### src/rtl/tick_period_meter_if.sv
// Handshake and result bundle for tick_period_meter.
// master drives tick/start and reads results; slave is the meter itself.
interface tick_period_meter_if #(
    parameter int W = 29
);
    logic         tick;
    logic         start;
    logic         busy;
    logic         done;
    logic [W-1:0] period;
    logic [1:0]   freq_code;
    logic         match;
    logic         timeout;

    modport master (
        output tick, start,
        input  busy, done, period, freq_code, match, timeout
    );

    modport slave (
        input  tick, start,
        output busy, done, period, freq_code, match, timeout
    );
endinterface

### src/rtl/tick_period_meter.sv
// Measures the spacing, in clock cycles, between two consecutive tick-high samples
// and classifies it against three nominal periods.
module tick_period_meter #(
    parameter int W   = 29,
    parameter int P1  = 50000000,
    parameter int P2  = 100000000,
    parameter int P3  = 500000000,
    parameter int TOL = 16
) (
    input  logic              clock,
    input  logic              reset,
    tick_period_meter_if.slave bus
);
    localparam logic [1:0] IDLE  = 2'd0;
    localparam logic [1:0] WAIT1 = 2'd1;
    localparam logic [1:0] MEAS  = 2'd2;
    localparam logic [1:0] DONE  = 2'd3;

    localparam logic [W:0] P1_E  = (W+1)'(P1);
    localparam logic [W:0] P2_E  = (W+1)'(P2);
    localparam logic [W:0] P3_E  = (W+1)'(P3);
    localparam logic [W:0] TOL_E = (W+1)'(TOL);

    logic [1:0]   state;
    logic [W-1:0] counter;
    logic         sat;
    logic [W:0]   cnt_e;
    logic [1:0]   code_next;
    logic         hit;

    // Differences are taken one bit wider than the counter so they never wrap.
    function automatic logic [W:0] absdiff(input logic [W:0] a, input logic [W:0] b);
        return (a >= b) ? (a - b) : (b - a);
    endfunction

    assign sat   = (counter == '1);
    assign cnt_e = {1'b0, counter};

    always_comb begin
        code_next = 2'b00;
        hit       = 1'b1;
        if (counter == W'(1))
            code_next = 2'b00;
        else if (absdiff(cnt_e, P1_E) <= TOL_E)
            code_next = 2'b01;
        else if (absdiff(cnt_e, P2_E) <= TOL_E)
            code_next = 2'b10;
        else if (absdiff(cnt_e, P3_E) <= TOL_E)
            code_next = 2'b11;
        else
            hit = 1'b0;
    end

    assign bus.busy = (state != IDLE);
    assign bus.done = (state == DONE);

    always_ff @(posedge clock or posedge reset) begin
        if (reset) begin
            state         <= IDLE;
            counter       <= '0;
            bus.period    <= '0;
            bus.freq_code <= 2'b00;
            bus.match     <= 1'b0;
            bus.timeout   <= 1'b0;
        end else begin
            case (state)
                IDLE: begin
                    if (bus.start) begin
                        counter <= '0;
                        state   <= WAIT1;
                    end
                end
                WAIT1, MEAS: begin
                    if (bus.tick) begin
                        if (state == WAIT1) begin
                            counter <= W'(1);
                            state   <= MEAS;
                        end else begin
                            bus.period    <= counter;
                            bus.freq_code <= code_next;
                            bus.match     <= hit;
                            bus.timeout   <= 1'b0;
                            state         <= DONE;
                        end
                    end else if (sat) begin
                        // Saturated with no second tick: publish an aborted result.
                        bus.period    <= '1;
                        bus.freq_code <= 2'b00;
                        bus.match     <= 1'b0;
                        bus.timeout   <= 1'b1;
                        state         <= DONE;
                    end else begin
                        counter <= counter + W'(1);
                    end
                end
                DONE: state <= IDLE;
                default: state <= IDLE;
            endcase
        end
    end
endmodule

### src/flat_wrapper.sv
// flat-port wrapper written by rule: the top's interface ports become plain ports
module tick_period_meter_flat 
#(
    parameter int W   = 29,
    parameter int P1  = 50000000,
    parameter int P2  = 100000000,
    parameter int P3  = 500000000,
    parameter int TOL = 16
)
  (clock, reset, bus_tick, bus_start, bus_busy, bus_done, bus_period, bus_freq_code, bus_match, bus_timeout);
  tick_period_meter_if #(.W(W)) bus_i ();
  input  logic clock;
  input  logic reset;
  input wire logic [$bits(bus_i.tick)-1:0] bus_tick;
  input wire logic [$bits(bus_i.start)-1:0] bus_start;
  output wire logic [$bits(bus_i.busy)-1:0] bus_busy;
  output wire logic [$bits(bus_i.done)-1:0] bus_done;
  output wire logic [$bits(bus_i.period)-1:0] bus_period;
  output wire logic [$bits(bus_i.freq_code)-1:0] bus_freq_code;
  output wire logic [$bits(bus_i.match)-1:0] bus_match;
  output wire logic [$bits(bus_i.timeout)-1:0] bus_timeout;
  assign bus_i.tick = bus_tick;
  assign bus_i.start = bus_start;
  assign bus_busy = bus_i.busy;
  assign bus_done = bus_i.done;
  assign bus_period = bus_i.period;
  assign bus_freq_code = bus_i.freq_code;
  assign bus_match = bus_i.match;
  assign bus_timeout = bus_i.timeout;
  tick_period_meter #(.W(W), .P1(P1), .P2(P2), .P3(P3), .TOL(TOL)) u_core (.clock(clock), .reset(reset), .bus(bus_i));
endmodule
### config.mk
export PLATFORM = asap7
export DESIGN_NAME = tick_period_meter_flat
export DESIGN_NICKNAME = d
export VERILOG_FILES = /design/src/rtl/tick_period_meter_if.sv /design/src/rtl/tick_period_meter.sv /design/src/flat_wrapper.sv
export SDC_FILE = /design/constraint.sdc
export NUM_CORES = 1
export LEC_CHECK = 0
export ABC_AREA = 1
export CAP_MARGIN = 20
export CORE_UTILIZATION = 41
export CORNER = BC
export CTS_CLUSTER_DIAMETER = 5
export DETAILED_ROUTE_END_ITERATION = 8
export DONT_BUFFER_PORTS = 1
export PLACE_DENSITY = 0.64
export SLEW_MARGIN = 40
export SYNTH_ARGS = -nofsm -noshare
export SYNTH_HDL_FRONTEND = slang
export SYNTH_SLANG_ARGS = --single-unit
### constraint.sdc
# times in ps, capacitances in fF
create_clock -name clock -period 393 [get_ports clock]
set_input_delay 39.3 -clock clock [delete_from_list [all_inputs] [get_ports clock]]
set_output_delay 39.3 -clock clock [all_outputs]
set_load 3 [all_outputs]
==> results by group, run 1 <==
Worst setup path
  • Largest delay share family, worst path: simple AND/OR/NAND/NOR gates
  • Most used cell, CP: NAND2x2
  • R2R Setup Slk: 34 ps
  • CP Buf/Inv Count: 1
  • Crit Path Class: reg -> reg
  • Slowest-stage cell, CP: DFFASRHQNx1
  • Worst Setup Start Kind: flop
  • Max stage delay on crit path: between 60 and 70 ps
  • Arrival time at the worst endpoint: between 300 and 400 ps
  • Worst-path fanout max: 20
  • Critical Path RT: 430 ps
  • Cell Chain, Critical Path: NOR2x2, AND4x2, AND3x1, AND3x4, NAND2x2, NOR2x2, NAND2x2, OAI21x1, AOI21x1, BUFx6f, NAND2x2, OA21x2, OA21x2
  • Setup crit end kind: flop

Detailed routing
  • Highest metal used: M5
  • Via Count: 8527
  • Wirelength per Cell: 2.36 um
  • Detailed Route WL: 2830 um
  • Via density: between 7 and 8
  • M4 WL: 292 um
  • Initial DRC Count: 150
  • Routed wire length on M3: 1410 um
  • Drt pass-1 iters: 4
  • DRT M2 WL: approximately 1100 um
  • DRC: 0
  • Routed Antenna Nets: 0

Clock network
  • Clock sinks: 64
  • Num CTS Buffers: 9
  • CTS tree: done
  • Longest Clk Path Bufs: 2
  • Clk slew on worst S/H paths: 22 ps
  • Max H-tree Level: 3
  • Post-CTS Setup Bufs: 0
  • Clock root buffer master: BUFx4
  • Worst skew pair latency: 52 ps

Placement
  • HPWL after detailed placement: 2320 um
  • Routability Congestion: slightly above 0.6
  • Buffers on Ports: 0
  • Post-placement cell area: 120 um^2

Synth
  • Ys Warns: 1
  • Area leader, netlist: DFFASRHQNx1
  • Synth top area cells: DFFASRHQNx1 21%, NAND2x1 15%, NOR2x1 12%
  • Mapped cell area: 114 um^2
  • Flops & latches, synth: 64
  • Register area share after synthesis: 21.2%
  • Mean Syn Cell Area: ~0.11 um^2
  • Top-area cell type share of the netlist area: between 20% and 30%
  • Yosys cell types: 39
  • Syn Inst Count: about 1000

Hold path
  • Worst min-delay path class: in -> reg

STA
  • Clock skew: between 5 and 6 ps
  • Worst-Margin Slew: approximately 110 ps
  • Max_slew headroom: 66.1%
  • Min Tclk post-route: 359 ps
  • Fmax: 2.78 GHz
  • Final worst-path cycle share: 91.4%
  • Slew Viols, Final: 0
  • RSZ-0062 raised after global routing: false
  • Final setup vio count: 0
  • Final hold violations: 0
  • Setup TNS: 0 ps

Global route
  • Global-route wire length before repair: 4280 um
  • Largest net degree at the start of global routing: 26
  • Vias in the first global route: between 7000 and 8000
  • GR Util All Layers: 9.98%
  • Grt ovf: 0

Die
  • Cell row count: slightly above 60
  • Core area: 274 um^2
  • IO Pins: 39
  • Starting Density: a little over two fifths
  • Die Span Y: around 19 um
  • Die width: 18.7 um
  • Die area: 349 um^2

Final layout
  • Nets: 1077
  • Area growth syn-to-layout: 7.16%
  • Ant diodes: 0
  • Share of layout cells above drive strength 1: between 10% and 20%
  • Multi-input logic area: 78.3 um^2
  • Post-route cell area: between 100 and 150 um^2
  • Fillers: approximately 1400
  • Register area: 24.3 um^2

Job
  • Max Cap Viol: 0

Power
  • Peak supply drop: 0.00478 V
  • LEAKAGE: 73.4 nW
  • Pwr/cell area: 8900 nW/um^2

Run status
  • Status: finished, final reports clean
-- routing by layer --
metal  global-route usage [%]  up-vias
M7                          0        -
M6                          0        0
M5                      0.955        0
M4                       2.91       36
M3                       20.3      476
M2                       24.3     4768
M1                          -     3247
-- worst paths after layout --
path	startpoint	end	cells past startpoint
min in group asynchronous	reset	u_core.bus.period[2]	3
worst max-delay path	u_core.counter[1]	u_core.counter[16]	13
worst min-delay path	bus_start	u_core.state[0]	3
max in group asynchronous	reset	u_core.bus.period[25]	5
worst min register to register	u_core.bus.period[23]	u_core.bus.period[23]	1
worst max register to register	u_core.counter[1]	u_core.counter[16]	13
-- area by class of cell --
cell class / instances / share of cell area [%]
Clock inverter: 7 / 0.691
Inverter: 154 / 5.68
Tie cell: 64 / 2.29
Multi-Input combinational cell: 733 / 64.0
Tap cell: 122 / 2.91
Timing Repair Buffer: 47 / 3.89
Clock buffer: 9 / 0.750
Sequential cell: 64 / 19.8
-- cell families after synthesis --
logic type / share of synthesized area [%]
AND/OR/NAND/NOR: 42.9
AO/OA/AOI/OAI: 21.8
buffers and inverters: 10.2
flip-flops: 21.2
XOR/XNOR: 3.82
other: 0.0383
-- worst min-delay path, stage by stage --
cell and delay (ps):
NOR2x1 8, NOR2x1 8, AO32x1 14
-- layout by cell type, fill, tap and decap left out, types with 2 or more instances in the layout --
master       netlist  final
AND2x2            30     30
AND3x1            24     24
AND4x1             5      5
AO21x1            25     25
AO221x1            2      2
AO32x1             2      2
AOI21x1           57     57
AOI22x1           30     30
BUFx16f            0      2
BUFx2             25      3
BUFx3             17     38
BUFx4              0      9
BUFx6f             7      4
DFFASRHQNx1       64     64
INVx1            143    142
INVx2              9     10
INVx3              1      4
INVx5              0      3
NAND2x1          190    190
NAND2x2           10     10
NAND3x1           40     40
NOR2x1           159    159
NOR2x2             8      8
NOR3x1            14     14
OA21x2            18     18
OAI21x1           66     66
OAI22x1           10     10
OR2x2              2      2
OR4x1              5      5
OR5x1              2      2
TIEHIx1            1     64
XOR2x1             2      2
XOR2x2            25     25
-- stage by stage --
stage / instances / setup WS (ps) / hold slack, ps / util, % / total power (W)
after global placement: 1179 / 48.0 / 38.4 / 43.7 / 0.000914
final: 1200 / 33.7 / 5.33 / 44.7 / 0.00109
after floorplan: 1067 / 81.7 / 37.3 / - / 0.000862
after CTS: 1200 / 37.9 / 5.50 / 44.7 / 0.00109
after detailed placement: 1181 / 44.2 / 38.7 / 44.0 / 0.000917
after global routing: 1200 / 24.0 / 4.75 / 44.7 / 0.00113
-- sequential cells by signal (all words and copies together) (netlist names) --
| name | flops |
|---|---|
| u_core.bus.period | 29 |
| u_core.bus.freq_code | 2 |
| u_core.bus.match | 1 |
| u_core.counter | 29 |
| u_core.bus.timeout | 1 |
| u_core.state | 2 |
-- power by group --
part	switching [W]	leakage [nW]	internal, W	total, W
registers	0.0000608	7.14	0.000292	0.000353
logic	0.000379	65.1	0.000182	0.000560
clock network	0.000110	1.17	0.0000670	0.000177
total	0.000549	73.4	0.000541	0.00109
-- synth_stat cells (all sizes together) --
library cell	instances
NAND2	200
NOR2	167
INV	154
OAI21	66
DFFASRHQN	64
AOI21	57
BUF	52
NAND3	41
AND2	30
AOI22	30
XOR2	27
AND3	26
AO21	25
OA21	18
NOR3	15
OAI22	10
AND4	6
OR4	5
AO221	2
AO32	2
OR2	2
OR5	2
AOI211	1
OR3	1
TIEHI	1
-- timing repair --
action | 4_1_cts | 5_1_grt
hold buffers | 3 | 0
gates resized for setup | 0 | 0
hold endpoints to repair | 18 | 0
No activity file was read; power rests on OpenSTA's default activity.
==> run 2: changes to the inputs <==
clock period = 350 ps   (was 393 ps; I/O delays follow)
==> run 2 against run 1 <==
  * Worst hold slack got worse by 4.2 ps
  * Sequential share of layout area decreased by 0.70 points
  * Global-route usage increased by 0.11 points
  * Die area unchanged
  * Total power increased by 20%
  * Sequential power increased by 12%
  * Design area increased by 3.7%
  * Non-clock buffer count increased by 43
  * Largest cell class unchanged
  * Critical path depth unchanged
==> results by group, run 2 (same netlist as run 1, synthesis figures left out) <==
Worst setup path
  • R2R depth: 13 (unchanged)
  • Most used cell, CP: NAND2x1 (was NAND2x2)
  • Slowest-stage cell, CP: DFFASRHQNx1 (unchanged)
  • Cell Chain, Critical Path: NOR2x1, NAND2x1, NOR2x1, AOI21x1, AOI21x1, NOR3x2, NAND2x1, OA21x2, XOR2x2, NAND3x1, OAI21x1, OAI21x1, NAND2x1 (was NOR2x2, AND4x2, AND3x1, AND3x4, NAND2x2, NOR2x2, NAND2x2, OAI21x1, AOI21x1, BUFx6f, NAND2x2, OA21x2, OA21x2)
  • Worst Setup Start Kind: flop (unchanged)
  • Arrival time at the worst endpoint: 379 ps (was 396 ps)
  • Critical Path RT: 386 ps (was 430 ps)
  • CP Buf/Inv Count: 0 (was 1)
  • Crit Path Class: reg -> reg (unchanged)
  • Largest delay share family, worst path: simple AND/OR/NAND/NOR gates (unchanged)
  • Setup crit end kind: flop (unchanged)
  • Max stage delay on crit path: 61 ps (was 63 ps)
  • Worst-path fanout max: 15 (was 20)
  • Worst path depth: 13 (unchanged)

Global route
  • Global-route wire length before repair: 4330 um (was 4280 um)
  • Grt ovf: 0 (unchanged)
  • Largest net degree at the start of global routing: 26 (unchanged)
  • Vias in the first global route: 7691 (was 7426)
  • GR Util All Layers: 10.1% (was 9.98%)

Clock network
  • Clock sinks: 64 (unchanged)
  • Post-CTS sizing: 0 (unchanged)
  • Longest Clk Path Bufs: 2 (unchanged)
  • Worst skew pair latency: 50 ps (was 52 ps)
  • Clock root buffer master: BUFx4 (unchanged)
  • Clk slew on worst S/H paths: 20 ps (was 22 ps)
  • Max H-tree Level: 3 (unchanged)
  • CTS tree: done (unchanged)
  • Num CTS Buffers: 9 (unchanged)

Power
  • Peak supply drop: 0.00503 V (was 0.00478 V)
  • LEAKAGE: 78.6 nW (was 73.4 nW)
  • Pwr/cell area: 10300 nW/um^2 (was 8900 nW/um^2)
  • Total Power: 0.00131 W (was 0.00109 W)

Die
  • Die area: 349 um^2 (unchanged)
  • Starting Density: 41.7% (unchanged)
  • Core area: 274 um^2 (unchanged)
  • Die width: 18.7 um (unchanged)
  • IO Pins: 39 (unchanged)
  • Die Span Y: 18.7 um (unchanged)
  • Cell row count: 61 (unchanged)

Placement
  • Routability Congestion: 0.632 (was 0.620)
  • Post-placement cell area: 123 um^2 (was 120 um^2)
  • Buffers on Ports: 0 (unchanged)
  • HPWL after detailed placement: 2370 um (was 2320 um)

Detailed routing
  • M4 WL: 278 um (was 292 um)
  • DRT M2 WL: 1130 um (was 1100 um)
  • Detailed Route WL: 2880 um (was 2830 um)
  • Wirelength per Cell: 2.32 um (was 2.36 um)
  • Initial DRC Count: 133 (was 150)
  • Routed Antenna Nets: 0 (unchanged)
  • DRC: 0 (unchanged)
  • Via density: 7.09 (was 7.11)
  • Routed wire length on M3: 1440 um (was 1410 um)
  • Via Count: 8810 (was 8527)
  • Drt pass-1 iters: 4 (unchanged)

Hold path
  • Hold path cells: 3 (unchanged)
  • Worst min-delay path class: in -> reg (unchanged)

Final layout
  • Area growth syn-to-layout: 11.1% (was 7.16%)
  • Ant diodes: 0 (unchanged)
  • Final Util: 46.3% (was 44.7%)
  • Nets: 1120 (was 1077)
  • Most frequent cells in the layout: 190 x NAND2x1, 159 x NOR2x1, 142 x INVx1, 76 x BUFx3, 66 x OAI21x1 (was 190 x NAND2x1, 159 x NOR2x1, 142 x INVx1, 66 x OAI21x1)
  • Post-route cell area: 127 um^2 (was 122 um^2)
  • Share of layout cells above drive strength 1: 19.3% (was 16.0%)
  • Most common cell after layout, fill and taps aside: NAND2x1 (unchanged)
  • Top Registers: u_core.bus.period: 29 flops, u_core.counter: 29 flops (unchanged)

STA
  • Fmax: 2.92 GHz (was 2.78 GHz)
  • Max_slew headroom: 65.1% (was 66.1%)
  • Clock skew: 4.19 ps (was 5.13 ps)
  • RSZ-0062 raised after global routing: false (unchanged)
  • Final hold violations: 0 (unchanged)
  • Slew Viols, Final: 0 (unchanged)
  • Final worst-path cycle share: 97.9% (was 91.4%)
  • Final setup vio count: 0 (unchanged)
  • Setup TNS: 0 ps (unchanged)
  • Worst-Margin Slew: 112 ps (was 109 ps)
  • Min Tclk post-route: 343 ps (was 359 ps)

Run status
  • Status: finished, final reports clean (unchanged)

Job
  • Max Cap Viol: 0 (unchanged)
==> run 2: cell count changes in the layout (fill, tap and decap cells not counted) <==
cell          delta
INVx4            +2
BUFx2            +1
BUFx6f           +4
INVx3            -3
INVx5            -1
BUFx3           +38
CKINVDCx6p67     +1
CKINVDCx5p33     +1
==> run 2: tightest hold or removal path, stage by stage <==
cell	delay, ps
NOR2x1	8
NOR2x1	8
AO32x1	14
==> run 2: area by class of cell <==
class / instances / area (um^2)
clock inverters: 7 / 1.37
repair buffers: 90 / 8.75
flip-flops and latches: 64 / 24.3
inverters: 154 / 6.95
well taps: 122 / 3.56
clock buffers: 9 / 0.919
fillers: 1451 / 147
multi-input cells: 733 / 78.3
tie cells: 64 / 2.80
==> run 2: path summary, 6_finish.rpt <==
| path | start | endpoint | slack [ps] |
|---|---|---|---|
| max in group asynchronous | reset | u_core.counter[27] | 296 |
| worst max-delay path | u_core.counter[15] | u_core.bus.match | 7 |
| min in group asynchronous | reset | u_core.bus.period[12] | 9 |
| worst min register to register | u_core.bus.period[26] | u_core.bus.period[26] | 38 |
| worst min-delay path | bus_start | u_core.state[0] | 1 |
| worst max register to register | u_core.counter[15] | u_core.bus.match | 7 |
==> run 2: layer usage <==
metal  part of all wire (%)  global-route usage, %  up-vias
M7                        0                      0        -
M4                      9.7                   2.58       42
M6                        0                      0        0
M2                       39                   24.5     4964
M3                       50                   20.7      470
M1                        -                      -     3334
M5                      1.1                   1.08        0
==> run 2: power breakdown <==
group	switching, W	leakage, nW	internal [W]	total (W)
Combinational	0.000444	70.1	0.000258	0.000701
Sequential	0.0000663	7.14	0.000328	0.000394
Clock	0.000132	1.28	0.0000785	0.000211
Total	0.000642	78.6	0.000664	0.00131
==> run 2: repair_timing <==
| item | 4_1_cts | 5_1_grt |
|---|---|---|
| setup buffers | 0 | 13 |
| endpoints found under the setup margin | 0 | 14 |
| endpoints found under the hold margin | 18 | 1 |
| hold buffers | 3 | 1 |
==> run 2: per-stage QoR <==
stage                     setup slack (ps)  std cells  hold WS, ps
after floorplan                       38.7       1067         37.3
after global placement                15.1       1208         38.4
after detailed placement              9.42       1210         35.7
after CTS                             2.37       1229         1.17
after global routing                  2.52       1243         1.14
final                                 7.45       1243         1.13
==> run 3: changes to the inputs <==
ABC_AREA = unset   (was 1)
==> run 3 against run 2 <==
  * The run now ends with negative hold slack unresolved
  * Wire length decreased by 25%
  * Synthesized cell count decreased by 31%
  * Cell count decreased by 27%
  * Sequential power decreased by 3%
  * First-iteration DRC count increased by 15%
  * Register-to-register slack about the same
  * Worst hold slack got worse by 1.4 ps
  * Largest power group unchanged
==> results by group, run 3 <==
Power
  • Peak supply drop: 0.00441 V (was 0.00503 V)
  • LEAKAGE: 66.6 nW (was 78.6 nW)
  • Combinational power share: 40.0% (was 53.7%)
  • Psw: 0.000420 W (was 0.000642 W)
  • Sw frac: 42.3% (was 49.2%)
  • Pwr/cell area: 10100 nW/um^2 (was 10300 nW/um^2)
  • Sequential power share: 38.6% (was 30.1%)
  • Clock share of power: 21.3% (was 16.2%)
  • Int Pwr: 0.000574 W (was 0.000664 W)
  • Total Power: 0.000994 W (was 0.00131 W)

Clock network
  • Clock root buffer master: BUFx4 (unchanged)
  • Worst skew pair latency: 47 ps (was 50 ps)
  • Longest Clk Path Bufs: 2 (unchanged)
  • Num CTS Buffers: 9 (unchanged)
  • Max H-tree Level: 3 (unchanged)
  • Clk slew on worst S/H paths: 16 ps (was 20 ps)
  • CTS tree: done (unchanged)
  • Clock sinks: 64 (unchanged)

Synth
  • Mapped cell area: 85.7 um^2 (was 114 um^2)
  • Top-area cell type share of the netlist area: 28.3% (was 21.2%)
  • Mean Syn Cell Area: 0.125 um^2 (was 0.114 um^2)
  • Register area share after synthesis: 28.3% (was 21.2%)
  • Flops & latches, synth: 64 (unchanged)
  • Synth top area cells: DFFASRHQNx1 28%, XNOR2x2 6.7%, AO21x1 5.6% (was DFFASRHQNx1 21%, NAND2x1 15%, NOR2x1 12%)
  • Yosys cell types: 44 (was 39)
  • Area leader, netlist: DFFASRHQNx1 (unchanged)
  • Predominant post-synthesis flop cell: DFFASRHQNx1 (unchanged)
  • Syn Inst Count: 688 (was 1004)
  • Fraction of registers with async set/reset: 100% (unchanged)
  • Synth cell count leaders: 71 x INVx1, 64 x DFFASRHQNx1, 55 x AO21x1 (was 190 x NAND2x1, 159 x NOR2x1, 143 x INVx1)
  • Ys Warns: 1 (unchanged)
  • Most common cell in the netlist: INVx1 (was NAND2x1)

Global route
  • Largest net degree at the start of global routing: 33 (was 26)
  • Global-route wire length before repair: 3340 um (was 4330 um)
  • GR Util All Layers: 9.70% (was 10.1%)
  • Vias in the first global route: 6172 (was 7691)
  • Grt ovf: 0 (unchanged)

Die
  • Die width: 16.5 um (was 18.7 um)
  • IO Pins: 39 (unchanged)
  • Core area: 206 um^2 (was 274 um^2)
  • Starting Density: 41.5% (was 41.7%)
  • Cell row count: 53 (was 61)
  • Die Span Y: 16.5 um (was 18.7 um)
  • Die area: 271 um^2 (was 349 um^2)

STA
  • Min Tclk post-route: 344 ps (was 343 ps)
  • Final worst-path cycle share: 98.2% (was 97.9%)
  • Hold WS: -0.234 ps (was 1.13 ps)
  • Worst-Margin Slew: 95.6 ps (was 112 ps)
  • Final hold violations: 1 (was 0)
  • Fmax: 2.91 GHz (was 2.92 GHz)
  • Slew Viols, Final: 0 (unchanged)
  • Final setup vio count: 0 (unchanged)
  • Clock skew: 2.61 ps (was 4.19 ps)
  • Max_slew headroom: 70.1% (was 65.1%)

Worst setup path
  • Setup crit start: u_core.counter[18] (was u_core.counter[15])
  • Arrival time at the worst endpoint: 377 ps (was 379 ps)
  • Critical Path RT: 384 ps (was 386 ps)
  • Worst Setup Start Kind: flop (unchanged)
  • R2R depth: 14 (was 13)
  • Worst-path fanout max: 8 (was 15)
  • Setup crit end kind: flop (unchanged)
  • Crit Path Class: reg -> reg (unchanged)
  • RR Startpoint: u_core.counter[18] (was u_core.counter[15])

Detailed routing
  • Detailed Route WL: 2160 um (was 2880 um)
  • Drt pass-1 iters: 4 (unchanged)
  • Routed Antenna Nets: 0 (unchanged)
  • Via Count: 7042 (was 8810)
  • Initial DRC Count: 153 (was 133)
  • Wirelength per Cell: 2.39 um (was 2.32 um)
  • Via density: 7.81 (was 7.09)
  • DRC: 0 (unchanged)

Final layout
  • Fillers: 1076 (was 1451)
  • Register area: 24.3 um^2 (unchanged)
  • Ant diodes: 0 (unchanged)
  • Multi-input logic area: 54.1 um^2 (was 78.3 um^2)
  • Area growth syn-to-layout: 14.4% (was 11.1%)
  • Most common cell after layout, fill and taps aside: INVx1 (was NAND2x1)
  • Share of layout cells above drive strength 1: 34.5% (was 19.3%)
  • Nets: 795 (was 1120)
  • Most frequent cells in the layout: 70 x INVx1, 64 x DFFASRHQNx1, 64 x TIEHIx1, 63 x BUFx3, 55 x AO21x1 (was 190 x NAND2x1, 159 x NOR2x1, 142 x INVx1, 76 x BUFx3, 66 x OAI21x1)
  • Post-route cell area: 98.0 um^2 (was 127 um^2)
  • Top Registers: u_core.bus.period: 29 flops, u_core.counter: 29 flops (unchanged)

Placement
  • HPWL after detailed placement: 1630 um (was 2370 um)
  • Post-placement cell area: 94.5 um^2 (was 123 um^2)
  • Routability Congestion: 0.596 (was 0.632)
  • Buffers on Ports: 0 (unchanged)

Hold path
  • Worst min-delay path class: in -> async (was in -> reg)

Run status
  • Failing checks: negative hold slack
  • Status: complete, but fails checks (was finished, final reports clean)

Job
  • Max Cap Viol: 0 (unchanged)
[run 3: changes by cell type after synthesis, sizes merged, moves of 18 or more]
cell / previous run / this run
NAND2: 200 / 32
NOR2: 167 / 17
INV: 154 / 71
AOI21: 57 / 5
OAI21: 66 / 21
NAND3: 41 / 2
XNOR2: 0 / 36
OR3: 1 / 36
AO21: 25 / 57
OR2: 2 / 28
AND4: 6 / 31
XOR2: 27 / 5
OA21: 18 / 36
[run 3: area by class of cell]
type | instances | area share (%)
Multi-Input combinational cell | 495 | 55.2
Sequential cell | 64 | 24.8
Clock inverter | 2 | 0.149
Tie cell | 64 | 2.86
Clock buffer | 14 | 1.62
Tap cell | 106 | 3.15
Inverter | 71 | 3.18
Timing Repair Buffer | 86 | 9.09
[run 3: path summary, 6_finish.rpt]
kind / endpoint / slack [ps]
worst max-delay path: u_core.bus.match / 6
worst min-delay path: u_core.bus.period[24] / -0.2
worst max register to register: u_core.bus.match / 6
worst min register to register: u_core.bus.period[25] / 38
max in group asynchronous: u_core.bus.period[8] / 266
min in group clock: u_core.bus.match / 6
[run 3: worst max-delay path: stages, from the launching register on]
cell         delay [ps]
DFFASRHQNx1          46
BUFx3                17
BUFx3                15
OA21x2               18
OR2x2                15
OA21x2               26
BUFx6f               19
AND3x4               21
AO32x1               20
XNOR2x2              25
OR4x1                26
OR4x1                34
INVx1                12
OR4x1                13
AO32x1               18
[run 3: kinds of logic after synthesis]
logic type,synth area share (%)
buffers and inverters,8.90
AO/OA/AOI/OAI,25.9
AND/OR/NAND/NOR,29.1
XOR/XNOR,7.68
other,0.0511
flip-flops,28.3
[run 3: what timing repair did]
| item | CTS | global route |
|---|---|---|
| pin swaps | 0 | 4 |
| setup buffers | 3 | 9 |
| cloned | 0 | 1 |
| setup endpoints to repair | 1 | 3 |
| gates resized for setup | 0 | 6 |
| hold buffers | 3 | 0 |
| hold endpoints to repair | 25 | 0 |
[run 3: power by group through the flow]
| stage | registers [W] | logic (W) | clock network [W] |
|---|---|---|---|
| floorplan | 0.000383 | 0.000360 | 0 |
| global placement | 0.000388 | 0.000392 | 0 |
| finish | 0.000384 | 0.000398 | 0.000212 |
| detailed placement | 0.000391 | 0.000397 | 0 |
| global route | 0.000389 | 0.000419 | 0.000222 |
| CTS | 0.000384 | 0.000399 | 0.000214 |
[run 3: through the flow]
stage,setup TNS [ps],hold slack [ps],utilization (%),cells,worst slack [ps]
2_1_floorplan,-2.32,37.3,-,751,-2.32
3_3_place_gp,0,38.2,45.5,868,8.14
3_5_place_dp,0,38.5,45.8,870,1.48
4_1_cts,0,0.0704,46.9,892,5.15
5_1_grt,-0.164,0.314,47.5,902,-0.164
6_report,0,-0.234,47.5,902,6.45
[run 3: per-layer routing]
layer	vias up	wire (um)	track usage, %	part of all wire, %
M6	0	0	0	0
M3	500	1060	19.3	49
M5	0	41	1.92	1.9
M1	2593	-	-	-
M7	-	0	0	0
M2	3905	826	23.7	38
M4	44	236	2.43	11
